<file path="src/rtl/gmii_tx_arbiter.sv">
// Round-robin, frame-at-a-time arbiter for the shared GMII transmit path.
// Registers the muxed byte stream, enforces the inter-frame gap and guards against stalled/runaway requesters.
module gmii_tx_arbiter #(
  parameter int IFG_CYCLES    = 12,
  parameter int START_TIMEOUT = 64,
  parameter int MAX_FRAME     = 1530
) (
  input  logic       gmii_tx_clk,
  input  logic       rst_n,
  input  logic       req0,
  input  logic       en0,
  input  logic [7:0] txd0,
  output logic       gnt0,
  input  logic       req1,
  input  logic       en1,
  input  logic [7:0] txd1,
  output logic       gnt1,
  output logic       gmii_tx_en,
  output logic [7:0] gmii_txd,
  output logic       busy,
  output logic       trunc_err
);

  typedef enum logic [1:0] {IDLE, GRANT, XMIT, IFG} state_t;

  localparam logic [10:0] TIMEOUT_LAST = 11'(START_TIMEOUT - 1);
  localparam logic [10:0] MAX_CNT      = 11'(MAX_FRAME);
  localparam logic [7:0]  IFG_LAST     = 8'(IFG_CYCLES - 1);

  state_t      state;
  logic        last_served;
  logic [10:0] cnt;
  logic [7:0]  ifg_cnt;

  logic        req_sel;
  logic        en_sel;
  logic [7:0]  txd_sel;
  logic        pick;
  logic [10:0] cnt_inc;

  // last_served doubles as the current owner while in GRANT/XMIT.
  // NOTE: every combinational output gets a default first so no latch is inferred.
  always_comb begin
    req_sel = 1'b0;
    en_sel  = 1'b0;
    txd_sel = 8'h00;
    if (last_served) begin
      req_sel = req1;
      en_sel  = en1;
      txd_sel = txd1;
    end else begin
      req_sel = req0;
      en_sel  = en0;
      txd_sel = txd0;
    end
    pick    = (req0 && req1) ? ~last_served : req1;
    cnt_inc = (cnt == 11'h7FF) ? cnt : cnt + 11'd1;
  end

  // NOTE: sequential state uses non-blocking assignments only.
  always_ff @(posedge gmii_tx_clk or negedge rst_n) begin
    if (!rst_n) begin
      state       <= IDLE;
      last_served <= 1'b1;
      cnt         <= '0;
      ifg_cnt     <= '0;
      gnt0        <= 1'b0;
      gnt1        <= 1'b0;
      gmii_tx_en  <= 1'b0;
      gmii_txd    <= 8'h00;
      busy        <= 1'b0;
      trunc_err   <= 1'b0;
    end else begin
      trunc_err <= 1'b0;
      case (state)
        IDLE: begin
          if (req0 || req1) begin
            gnt0        <= ~pick;
            gnt1        <= pick;
            last_served <= pick;
            cnt         <= '0;
            busy        <= 1'b1;
            state       <= GRANT;
          end
        end
        GRANT: begin
          if (en_sel) begin
            gmii_tx_en <= 1'b1;
            gmii_txd   <= txd_sel;
            cnt        <= 11'd1;
            state      <= XMIT;
          end else if (!req_sel || cnt == TIMEOUT_LAST) begin
            // Withdrawn or stalled requester: release without owing an IFG.
            gnt0  <= 1'b0;
            gnt1  <= 1'b0;
            cnt   <= '0;
            busy  <= 1'b0;
            state <= IDLE;
          end else begin
            cnt <= cnt_inc;
          end
        end
        XMIT: begin
          if (en_sel && cnt < MAX_CNT) begin
            gmii_tx_en <= 1'b1;
            gmii_txd   <= txd_sel;
            cnt        <= cnt_inc;
          end else begin
            // Normal frame end, or forced truncation when en is still high.
            gmii_tx_en <= 1'b0;
            gmii_txd   <= 8'h00;
            gnt0       <= 1'b0;
            gnt1       <= 1'b0;
            trunc_err  <= en_sel;
            cnt        <= '0;
            ifg_cnt    <= '0;
            state      <= IFG;
          end
        end
        IFG: begin
          if (ifg_cnt == IFG_LAST) begin
            busy  <= 1'b0;
            state <= IDLE;
          end else begin
            ifg_cnt <= ifg_cnt + 8'd1;
          end
        end
        default: begin
          state <= IDLE;
          busy  <= 1'b0;
        end
      endcase
    end
  end

endmodule

</file>
<file path="config.mk">
export PLATFORM = asap7
export DESIGN_NAME = gmii_tx_arbiter
export DESIGN_NICKNAME = d
export VERILOG_FILES = /design/src/rtl/gmii_tx_arbiter.sv
export SDC_FILE = /design/constraint.sdc
export NUM_CORES = 1
export LEC_CHECK = 0
export ABC_AREA = 1
export BUFFER_PORTS_ARGS = -buffer_cell BUFx2_ASAP7_75t_R
export CAP_MARGIN = 30
export CORE_MARGIN = 0.5
export CORE_UTILIZATION = 49
export CORNER = BC
export CTS_CLUSTER_DIAMETER = 15
export CTS_CLUSTER_SIZE = 16
export DETAILED_ROUTE_END_ITERATION = 7
export PLACE_DENSITY = 0.76
export SLEW_MARGIN = 20
export SYNTH_ARGS = -nofsm -noshare
export SYNTH_HDL_FRONTEND = slang
export SYNTH_SLANG_ARGS = --single-unit
</file>
<file path="constraint.sdc">
# times in ps, capacitances in fF
create_clock -name gmii_tx_clk -period 516 [get_ports gmii_tx_clk]
set_input_delay 51.6 -clock gmii_tx_clk [delete_from_list [all_inputs] [get_ports gmii_tx_clk]]
set_output_delay 51.6 -clock gmii_tx_clk [all_outputs]
set_load 3 [all_outputs]
</file>
==> results.txt, run 1 <==
The root buffer cell chosen for the clock tree is BUFx2. The proportion of netlist area held by the largest area contributor came out at 0.376. The worst-skew pair later-pin latency came out at 38 ps. The actual transition at the worst max-transition pin came out at 125 ps. In the post-synthesis netlist, the biggest area contributors are DFFASRHQNx1 (38%), NAND2x1 (7.7%), OAI21x1 (7.6%). Compared with the post-synthesis result, the final layout area differs by 16.8%.

The worst voltage drop across the vdd grid came out at 0.00331 V. The signal arrival time at the worst endpoint is 287 ps. The per-cell routed wire length came out at 1.48 µm. The number of failing hold endpoints at the final stage is 0. The number of I/O pins came out at 35. For this run, the total global-route usage over all layers was measured as 0.0843.

Of the available clock period, the critical path in the final layout requires 0.503. The count of hold buffers inserted by post-cts repair is 0. The total congestion overflow is 0. The quantity of I/O buffers inserted on ports came out at 34. From left edge to right edge, the die measures 9.48 µm.

The row count came out at 31. The cell taking the most area after synthesis is DFFASRHQNx1. Among cell families on the critical path, the largest total delay comes from compound AO/OA/AOI/OAI gates. The delay of the slowest critical-path stage came out at 73 ps. After detailed routing, the wire length on M2 is 227 µm. Internal power comes to 296 µW. The number of logic stages on the critical path including buffering came out at 6. In this run the number of H-tree levels came out at 2. The layout net count came out at 350. The y dimension of the die is 9.48 µm.

The number of violations of the max-capacitance limit came out at 0. Along the worst hold path, the cell count comes to 3. The largest individual stage delay along the critical path comes from the cell DFFASRHQNx1. The share of the Yosys chip area taken by registers is 0.376.

The number of clock buffers added by TritonCTS is 5. The flow ran to the end, and the final reports show no timing, DRC or antenna violations. The timing-limited maximum frequency is 3850 MHz.

The tightest slew margin relative to the limit came out at 0.609. The power density relative to cell area came out at 13900 mW/mm². The count of buffers added by post-CTS timing repair for setup came out at 0. The number of global-route vias before repair is 2197. The total iterations of the first detailed-routing run is 3. The number of distinct library cell variants in the gate-level netlist after synthesis is 30. The minimum clock period came out at 260 ps. TritonCTS built the clock tree.

The combinational power share is 0.560. The clock sink count came out at 35. Setup repair after global routing left no endpoint under its margin. The remaining antenna violation count came out at 0. The type of the tightest min-delay check is input pin to flip-flop.

The total negative slack for setup checks came out at 0 ps. The average instance area after synthesis is 0.136 µm². After clock tree synthesis, the clock-pin slew on the worst setup and hold paths is 25 ps. The critical path launch point type is a flip-flop. The maximum number of pins on one net before global-route repair came out at 36. Dividing the detail-routed via count by the number of cells gives 6.04. The routed layout has 2363 vias. The leakage power total came out at 20.1 nW. The number of antenna diodes in the final layout is 0. The fraction of final layout cells sized beyond drive strength 1 is 0.283.

The depth of the most critical reg-to-reg path came out at 6. The count of state elements after synthesis came out at 35. The area of the core region came out at 70.5 µm². The first global-routing pass estimated 962 µm of wire. The initial core utilization came out at 0.500. For the worst setup path, the data required time is 543 ps. Setup violations remaining at the end of the flow were counted as 0. The number of warnings printed during yosys synthesis is 1. The post-route clock skew is 3.24 ps. The critical path goes through INVx2 > NAND2x1 > AO21x2 > AND2x4 > AO21x1 > OAI21x1. The initial DRC count came out at 59. The detailed-route wire length came out at 580 µm. The buffer levels on the longest clock path came out at 2. STA classifies the critical path endpoint as a flip-flop. Of the total power, the share spent switching nets is 0.483. Along the worst path, the maximum fanout reaches 12. The max-slew violation count came out at 0. The post-cts repair resize count came out at 0.

By startpoint and endpoint, the worst setup path is classified as flip-flop to flip-flop. The area of the mapped netlist came out at 35.2 µm². Wire segments on M3 add up to 295 µm in the final route. The die area is 89.9 µm². The number of standard cells after synthesis came out at 259.

The tightest hold path in the finished design has a slack of 25.1 ps. The count of buffer and inverter cells on the critical path came out at 1. Routability-driven placement finished with a final weighted congestion of 0.539. The switching power summed over all nets came out at 277 µW. The HPWL after detailed placement came out at 448 µm. The portion of total power attributed to sequential cells is 0.287.

The number of remaining DRC errors came out at 0. The clock group share of total power is 0.153. The length of routed M4 wiring came out at 48 µm.
[power by group through the flow]
stage / clock network [mW] / registers (mW) / logic, mW
6_report: 0.0878 / 0.164 / 0.321
5_1_grt: 0.0915 / 0.167 / 0.335
4_1_cts: 0.0890 / 0.164 / 0.322
3_5_place_dp: 0 / 0.167 / 0.321
3_3_place_gp: 0 / 0.167 / 0.319
2_1_floorplan: 0 / 0.156 / 0.307
[cells in the mapped netlist]
| cell | instances |
|---|---|
| TIEHIx1 | 1 |
| OAI22x1 | 8 |
| NAND3x1 | 5 |
| INVx3 | 1 |
| DFFASRHQNx1 | 35 |
| BUFx2 | 1 |
| NAND2x2 | 3 |
| AND2x2 | 17 |
| OAI21x1 | 23 |
| BUFx12f | 1 |
| AOI211x1 | 1 |
| NAND2x1 | 31 |
| BUFx6f | 4 |
| AND4x1 | 1 |
| INVx1 | 31 |
| NOR2x2 | 6 |
| AND3x1 | 9 |
| INVx2 | 6 |
| NOR2x1 | 22 |
| AOI21x1 | 19 |
| AO21x1 | 14 |
| OA21x2 | 7 |
| AND2x4 | 2 |
| INVx5 | 1 |
| XNOR2x2 | 2 |
| NOR3x1 | 1 |
| OR4x1 | 1 |
| AND3x4 | 1 |
| AO21x2 | 1 |
| XOR2x2 | 4 |
[final cells by class]
cell class	count	area (µm²)
Tie cell	35	1.53
Sequential cell	35	13.3
Multi-Input combinational cell	178	19.1
Clock buffer	8	1.06
Fill cell	381	29.3
Timing Repair Buffer	34	2.48
Tap cell	62	1.81
Inverter	39	1.88
[layer usage]
| layer | vias up | share of wire | global-route usage |
|---|---|---|---|
| M3 | 114 | 0.51 | 0.173 |
| M2 | 1296 | 0.39 | 0.203 |
| M5 | 0 | 0.014 | 0.0144 |
| M1 | 935 | - | - |
| M7 | - | 0 | 0 |
| M4 | 18 | 0.083 | 0.0212 |
| M6 | 0 | 0 | 0 |
[path summary, 6_finish.rpt]
kind / slack (ps) / to / start
worst max register to register: 256 / gmii_txd[4] / last_served
worst max-delay path: 256 / gmii_txd[4] / last_served
worst min register to register: 38 / busy / busy
max in group asynchronous: 431 / last_served / rst_n
worst min-delay path: 25 / gmii_txd[1] / txd1[1]
min in group asynchronous: 27 / cnt[1] / rst_n
[per-stage QoR]
step | total power, mW | setup slack, ps | util | cell area (µm²) | cells
finish | 0.573 | 256 | 0.584 | 41.2 | 391
detailed placement | 0.489 | 259 | 0.569 | 40.1 | 383
global route | 0.593 | 246 | 0.584 | 41.2 | 391
CTS | 0.575 | 257 | 0.584 | 41.2 | 391
global placement | 0.485 | 262 | 0.569 | 40.1 | 383
floorplan | 0.463 | 319 | - | 36.7 | 293
[worst min-delay path, cell delays in order]
cell	delay, ps
BUFx2	11
AOI21x1	9
OAI21x1	6
[placed cells by master, fill, tap and decap left out]
master / count
BUFx2: 39
XNOR2x2: 2
NOR2x1: 22
INVx2: 6
XOR2x2: 4
AND3x4: 1
INVx3: 1
AND2x4: 2
NOR3x1: 1
AO21x2: 1
NOR2x2: 6
OAI21x1: 23
INVx5: 1
AND4x1: 1
OA21x2: 7
AOI21x1: 19
AOI211x1: 1
BUFx12: 3
AND3x1: 9
DFFASRHQNx1: 35
OR4x1: 1
OAI22x1: 8
NAND2x2: 3
AO21x1: 14
TIEHIx1: 35
AND2x2: 17
NAND3x1: 5
INVx1: 31
NAND2x1: 31
[flip-flops by register name, indices dropped and copies added (netlist names)]
register	count
last_served	1
trunc_err	1
ifg_cnt	8
gnt1	1
busy	1
state	2
gmii_txd	8
gnt0	1
cnt	11
gmii_tx_en	1
[logic make-up (layout without fill, tap and decap cells)]
logic type | count (synthesis) | in the layout | synth area share
XOR/XNOR | 6 | 6 | 0.0273
AO/OA/AOI/OAI | 73 | 73 | 0.235
flip-flops | 35 | 35 | 0.376
AND/OR/NAND/NOR | 99 | 99 | 0.281
other | 1 | 35 | 0.00124
buffers and inverters | 45 | 81 | 0.0794
No activity file was read; power rests on OpenSTA's default activity.
==> inputs of run 2 (changes only) <==
--- a/config.mk
+++ b/config.mk
@@ -5,7 +5,7 @@
 export SDC_FILE = /design/constraint.sdc
 export NUM_CORES = 1
 export LEC_CHECK = 0
-export ABC_AREA = 1
+export ABC_AREA = 0
 export BUFFER_PORTS_ARGS = -buffer_cell BUFx2_ASAP7_75t_R
 export CAP_MARGIN = 30
 export CORE_MARGIN = 0.5
@@ -14,7 +14,7 @@
 export CTS_CLUSTER_DIAMETER = 15
 export CTS_CLUSTER_SIZE = 16
 export DETAILED_ROUTE_END_ITERATION = 7
-export PLACE_DENSITY = 0.76
+export PLACE_DENSITY = 0.77
 export SLEW_MARGIN = 20
 export SYNTH_ARGS = -nofsm -noshare
 export SYNTH_HDL_FRONTEND = slang
==> constraint.sdc (replaced) <==
# times in ps, capacitances in fF
create_clock -name gmii_tx_clk -period 240 [get_ports gmii_tx_clk]
set_input_delay 24 -clock gmii_tx_clk [delete_from_list [all_inputs] [get_ports gmii_tx_clk]]
set_output_delay 24 -clock gmii_tx_clk [all_outputs]
set_load 3 [all_outputs]
==> run 2 against run 1 <==
Final area shrank 12%. Highest routed layer unchanged. Critical path type unchanged. Largest cell class unchanged. Global-route usage grew 0.40 points. Routed wire length shrank 10%. Utilization grew 4.1 points.
==> results.txt, run 2 <==
The flow ran to the end, and the final reports show no timing, DRC or antenna violations. The post-synthesis async set-or-reset flop share came out at 1.00. The first-pass GRT wire length is 873 µm. The initial utilization of the core area, before any placement, comes to 0.507. The number of filler instances in the final layout is 319. The combinational power share came out at 0.531. Across the VDD grid, the largest voltage drop is 0.00632 V. The biggest fanout along the worst timing path came out at 6. The minimum clock period is 222 ps.

Walking the worst path, the cells encountered are OR3x1 > OR5x2 > OAI21x1 > OR3x2 > XOR2x2 > AND2x2. By instance count, the leading cell after synthesis is DFFASRHQNx1. The number of gates resized after CTS was 0.

The library cells used most frequently in the layout, excluding fill and tap cells, are BUFx2 (48), DFFASRHQNx1 (35), TIEHIx1 (35). In this run the post-CTS setup repair buffer count came out at 0. Global routing finished with a remaining overflow of 0. The setup path with the least slack is of type flip-flop to flip-flop. The clock group share of total power is 0.152. The fraction of final layout cells sized beyond drive strength 1 is 0.308. In the global route stage, overall resource usage came out at 0.0883. Clock tree synthesis found a total of 35 sinks. The routed length on M2 is 192 µm. The average vias per placed instance came out at 6.39.

The routability congestion estimate came out at 0.556. The total negative slack for setup checks came out at 0 ps. The number of setup violations in the final report is 0. The worst-skew pair later-pin latency is 38 ps. In the final layout, the multi-input gates occupy 14.2 µm². The total iterations of the first detailed-routing run is 4. The commonest non-fill, non-tap cell in the layout is BUFx2. The portion of total power attributed to sequential cells is 0.317. The placed instance area came out at 34.9 µm². The row count came out at 28. The number of failing hold endpoints at the final stage is 0.

By area the synthesized netlist is led by DFFASRHQNx1 (45%), AND2x2 (4.8%), NAND2x1 (4.5%). The die area came out at 76.5 µm². Headroom to the max-slew limit came out at 0.638. The clock tree synthesis step divided the H-tree into 2 levels.

The number of standard cells after synthesis is 207. The post-route clock skew came out at 3.22 ps. The largest registers in the layout are cnt: 11 flops, gmii_txd: 8 flops, ifg_cnt: 8 flops. The sequential standard cell area came out at 13.3 µm². The tree is rooted in a BUFx2. The signal arrival time at the worst endpoint is 249 ps. Of the total power, the share spent switching nets is 0.441. 35 I/O pins were placed. The buffer levels on the longest clock path is 2.

The remaining antenna violation count came out at 0. The required time at the endpoint of the critical path came out at 267 ps. The clock slew at the register clock pins of the worst setup and hold paths is 24 ps.

The share of synthesized area occupied by flip-flops and latches came out at 0.451. In this run the static leakage power is 16.6 nW. The critical path capture point type is a flip-flop. In this run the vertical extent of the chip is 8.75 µm. The detailed router placed 2203 vias in this run.

Relative to the synthesized area, the layout overhead comes to 23.3%. The timing-limited maximum frequency is 4510 MHz. For the pin with the worst max-slew slack, the measured transition is 116 ps. The power density relative to cell area came out at 26000 mW/mm². The number of flip-flops under the largest register name came out at 11. For this design, the slowest cell found on the critical path is DFFASRHQNx1. Setup repair after global routing left no endpoint under its margin. STA classifies the critical path startpoint as a flip-flop. The number of warnings printed during yosys synthesis is 1. The count of state elements after synthesis came out at 35. The synthesized design spends more area on one cell type than any other, namely DFFASRHQNx1. After routing the design area is 36.2 µm². The smallest setup slack after layout came out at 18.3 ps. The initial DRC count came out at 49.

The HPWL after detailed placement came out at 386 µm. Averaged over all synthesized cells, the footprint is 0.142 µm². The length of routed M4 wiring came out at 53 µm. The number of diodes is 0. The area of the core region came out at 58.0 µm². The detailed-route wire length is 520 µm. The mapped netlist covers 29.4 µm². Summed over all nets, the switching power comes to 416 µW. The proportion of netlist area held by the largest area contributor is 0.451. Internal power comes to 526 µW. The path class of the tightest hold or removal check is input pin to async pin. The count of hold buffers inserted by post-cts repair is 8. The worst setup slack before clock tree synthesis came out at 21.8 ps.

The delay of the slowest critical-path stage is 58 ps. In this run the horizontal extent of the chip is 8.75 µm. The detailed-routed wire length on M3 came out at 260 µm. The max-slew violation count is 0. After synthesis, the most frequently instantiated cells are DFFASRHQNx1 (35), INVx1 (29), AND2x2 (16), NAND2x1 (15), AO21x1 (12). Across the run, the number of max-cap violations was 0. The layout net count came out at 310. The maximum number of pins on one net before global-route repair came out at 36. The per-cell routed wire length came out at 1.51 µm.

The number of distinct library cell variants in the gate-level netlist after synthesis is 32. Signal routing reaches up to M5. In this run the tool buffered the top-level ports with 34 buffer cells. The number of remaining DRC errors came out at 0. TritonCTS built the clock tree. The most used flip-flop cell after synthesis is DFFASRHQNx1. The register ranked first by flip-flop count is cnt.

The share of the clock period used by the worst path after layout came out at 0.924. The fraction of the core area covered by cells at the end of the flow came out at 0.625. The number of buffers inserted during clock tree synthesis came out at 5.

The number of global-route vias before repair is 2020. The total design power came out at 942 µW.
[run 2: cell count changes in the layout (fill, tap and decap cells not counted), sizes merged, moves of 4 or more]
cell,before,now
AOI21,19,11
BUF,42,55
INV,39,29
NAND2,34,15
NAND3,5,0
NOR2,28,3
OAI21,23,11
OR3,0,13
OR4,1,5
[run 2: cell type report]
cell class / count / area share
Sequential cell: 35 / 0.366
Multi-Input combinational cell: 135 / 0.392
Tap cell: 56 / 0.0451
Inverter: 29 / 0.0350
Clock buffer: 8 / 0.0217
Tie cell: 35 / 0.0423
Timing Repair Buffer: 47 / 0.0982
[run 2: worst max-delay path, delay by kind of cell (launching register included)]
family,cells,cell delay [ps]
simple gates,4,112
xor+xnor,1,25
compound gates,1,15
flops,1,58
[run 2: worst paths after layout]
| path | start | to | slack (ps) | cells after the start |
|---|---|---|---|---|
| max | cnt[1] | cnt[4] | 18 | 6 |
| min | rst_n | cnt[9] | 3 | 1 |
| max reg2reg | cnt[1] | cnt[4] | 18 | 6 |
| min reg2reg | gmii_txd[7] | gmii_txd[7] | 39 | 1 |
| max in group asynchronous | rst_n | last_served | 187 | 1 |
| min in group gmii_tx_clk | req0 | last_served | 6 | 3 |
[run 2: stage by stage]
step | std cells | hold slack, ps
6_report | 345 | 2.67
5_1_grt | 345 | 3.06
4_1_cts | 345 | 3.93
3_5_place_dp | 329 | 38.5
3_3_place_gp | 329 | 38.4
2_1_floorplan | 241 | -1.79
[run 2: cell families after synthesis]
kind of cell	synth area share
AND/OR/NAND/NOR	0.249
flip-flops	0.451
buffers and inverters	0.0645
XOR/XNOR	0.0218
AO/OA/AOI/OAI	0.212
other	0.00149
[run 2: power groups by stage]
stage	clock [mW]	combinational (mW)	sequential, mW
floorplan	0	0.425	0.296
global placement	0	0.493	0.304
detailed placement	0	0.497	0.304
CTS	0.145	0.501	0.298
global route	0.151	0.525	0.303
finish	0.144	0.501	0.298
[run 2: per-layer routing]
layer / up-vias / GRT usage
M7: - / 0
M6: 0 / 0
M5: 0 / 0.0253
M4: 24 / 0.0290
M3: 137 / 0.173
M2: 1204 / 0.206
M1: 838 / -
==> inputs of run 3 (changes only) <==
--- a/config.mk
+++ b/config.mk
@@ -5,7 +5,7 @@
 export SDC_FILE = /design/constraint.sdc
 export NUM_CORES = 1
 export LEC_CHECK = 0
-export ABC_AREA = 0
+export ABC_AREA = 1
 export BUFFER_PORTS_ARGS = -buffer_cell BUFx2_ASAP7_75t_R
 export CAP_MARGIN = 30
 export CORE_MARGIN = 0.5
@@ -14,7 +14,8 @@
 export CTS_CLUSTER_DIAMETER = 15
 export CTS_CLUSTER_SIZE = 16
 export DETAILED_ROUTE_END_ITERATION = 7
-export PLACE_DENSITY = 0.77
+export PLACE_DENSITY = 0.76
+export SKIP_CTS_REPAIR_TIMING = 1
 export SLEW_MARGIN = 20
 export SYNTH_ARGS = -nofsm -noshare
 export SYNTH_HDL_FRONTEND = slang
==> run 3 against run 2 <==
Hold slack got worse by 1.5 ps. First-iteration DRC count decreased by 53%. Register-to-register slack improved by 6 ps. Critical path type unchanged.
==> results.txt, run 3 (synthesis results as in run 1) <==
The leakage power total came out at 20.1 nW. The number of failing hold endpoints at the final stage was 0. The number of flip-flops under the largest register name is 11. The total congestion overflow came out at 0. The floorplan step set the die height to 9.48 µm. The placed instance area came out at 40.4 µm². The worst hold path belongs to the class input pin to async pin.

The longest clock path from root to sink contains 2 buffers. STA puts the critical path data arrival time at 241 ps. The first-pass GRT wire length is 982 µm.

The biggest fanout along the worst timing path came out at 10. The number of global-route vias before repair came to 2232. The total iterations of the first detailed-routing run came out at 4. The timing-limited maximum frequency is 4640 MHz. STA classifies the critical path startpoint as a flip-flop. The hold slack came out at 1.16 ps.

The library cells used most frequently in the layout, excluding fill and tap cells, are BUFx2 (47), DFFASRHQNx1 (35), TIEHIx1 (35). The largest registers in the layout are cnt: 11 flops, gmii_txd: 8 flops, ifg_cnt: 8 flops. The area of the core region came out at 70.5 µm². In this run the tightest slew margin relative to its limit is 0.639. The row count came out at 31. The register ranked first by flip-flop count is cnt. Setup repair after global routing left no endpoint under its margin. The remaining antenna violation count is 0. In the routed layout, each cell is associated on average with a via count of 5.85. For this block, the via count after detailed routing is 2353. The fraction of the core area covered by cells at the end of the flow is 0.589. TritonCTS built the clock tree.

The worst voltage drop across the vdd grid came out at 0.00660 V. The per-cell routed wire length is 1.46 µm. The classification of the worst setup path is flip-flop to flip-flop. In the final layout, the share of cells above drive strength 1 is 0.306. The required time at the endpoint of the critical path came out at 266 ps. The number of diodes is 0. The quantity of I/O buffers inserted on ports is 34.

Across the run, the number of max-cap violations was 0. The max-slew violation count is 0. The total negative slack for setup checks is 0 ps.

The post-synthesis to final-layout area growth came out at 17.9%. The minimum clock period came out at 215 ps. The maximum number of pins on one net before global-route repair came out at 36. The routability congestion estimate is 0.559.

The initial core utilization is 0.500. On the final layout, the worst clock skew is 3.91 ps. The total design power came out at 1.17 mW.

The number of setup violations in the final report came out at 0. The number of remaining DRC errors is 0. In the final design database the tool counted 361 nets. The clock root buffer is BUFx2.

The HPWL after detailed placement came out at 460 µm. The clock sink count is 35. For the pin with the worst max-slew slack, the measured transition is 115 ps. The die covers 89.9 µm². Summed over all layers, the routed wires come to 585 µm. In this run, the number of DRC markers left after iteration 0 of detailed routing was 23. The chip width is 9.48 µm.

The post-route cell area is 41.5 µm². Clock-pin slew was measured on the worst setup and hold paths at 26 ps. The number of buffers inserted during clock tree synthesis is 5.

The number of I/O pins is 35. The critical path capture point type is a flip-flop. The number of H-tree branching levels came out at 2. The share of the clock period used by the worst path after layout came out at 0.897. The flow ran to the end, and the final reports show no timing, DRC or antenna violations. Leaving out fill and tap cells, the most frequent cell in the layout is BUFx2. The worst-skew pair later-pin latency came out at 39 ps. The power density relative to cell area came out at 28200 mW/mm². The global routing usage summed across all routing layers is 0.0866.
run 3: metal layers:
layer	vias to the layer above	part of all wire	global-route usage	wire length (µm)
M1	957	-	-	-
M2	1280	0.41	0.213	239
M3	95	0.50	0.171	291
M4	21	0.075	0.0184	44
M5	0	0.015	0.0225	9
M6	0	0	0	0
M7	-	0	0	0
run 3: per-stage QoR:
| step | setup WS, ps | cells |
|---|---|---|
| 2_1_floorplan | 42.5 | 293 |
| 3_3_place_gp | 31.3 | 386 |
| 3_5_place_dp | 29.2 | 386 |
| 4_1_cts | 24.6 | 394 |
| 5_1_grt | 19.1 | 402 |
| 6_report | 24.7 | 402 |
run 3: where the power goes:
| group | leakage, nW | switching [mW] | internal [mW] |
|---|---|---|---|
| Combinational | 16.0 | 0.450 | 0.260 |
| Clock | 0.381 | 0.0808 | 0.0356 |
| Sequential | 3.75 | 0.0716 | 0.275 |
run 3: critical path, cell delays in order (launching register included):
cell,delay [ps]
DFFASRHQNx1,68
INVx5,16
NAND2x2,10
AO21x2,24
AND2x4,22
AO21x1,43
OAI21x1,16
run 3: cell type report:
class | instances | area (µm²)
Clock buffer | 5 | 0.365
Tie cell | 35 | 1.53
Clock inverter | 3 | 0.233
Multi-Input combinational cell | 178 | 19.1
Inverter | 39 | 1.88
Sequential cell | 35 | 13.3
Tap cell | 62 | 1.81
Fill cell | 402 | 29.0
Timing Repair Buffer | 45 | 3.32
run 3: final timing paths:
check / depth (start not counted) / from / endpoint / slack, ps
worst max-delay path: 6 / state[0] / gmii_txd[0] / 25
worst min-delay path: 1 / rst_n / cnt[1] / 1
worst max register to register: 6 / state[0] / gmii_txd[0] / 25
worst min register to register: 1 / busy / busy / 38
max in group asynchronous: 1 / rst_n / last_served / 189
min in group gmii_tx_clk: 4 / txd0[7] / gmii_txd[7] / 6
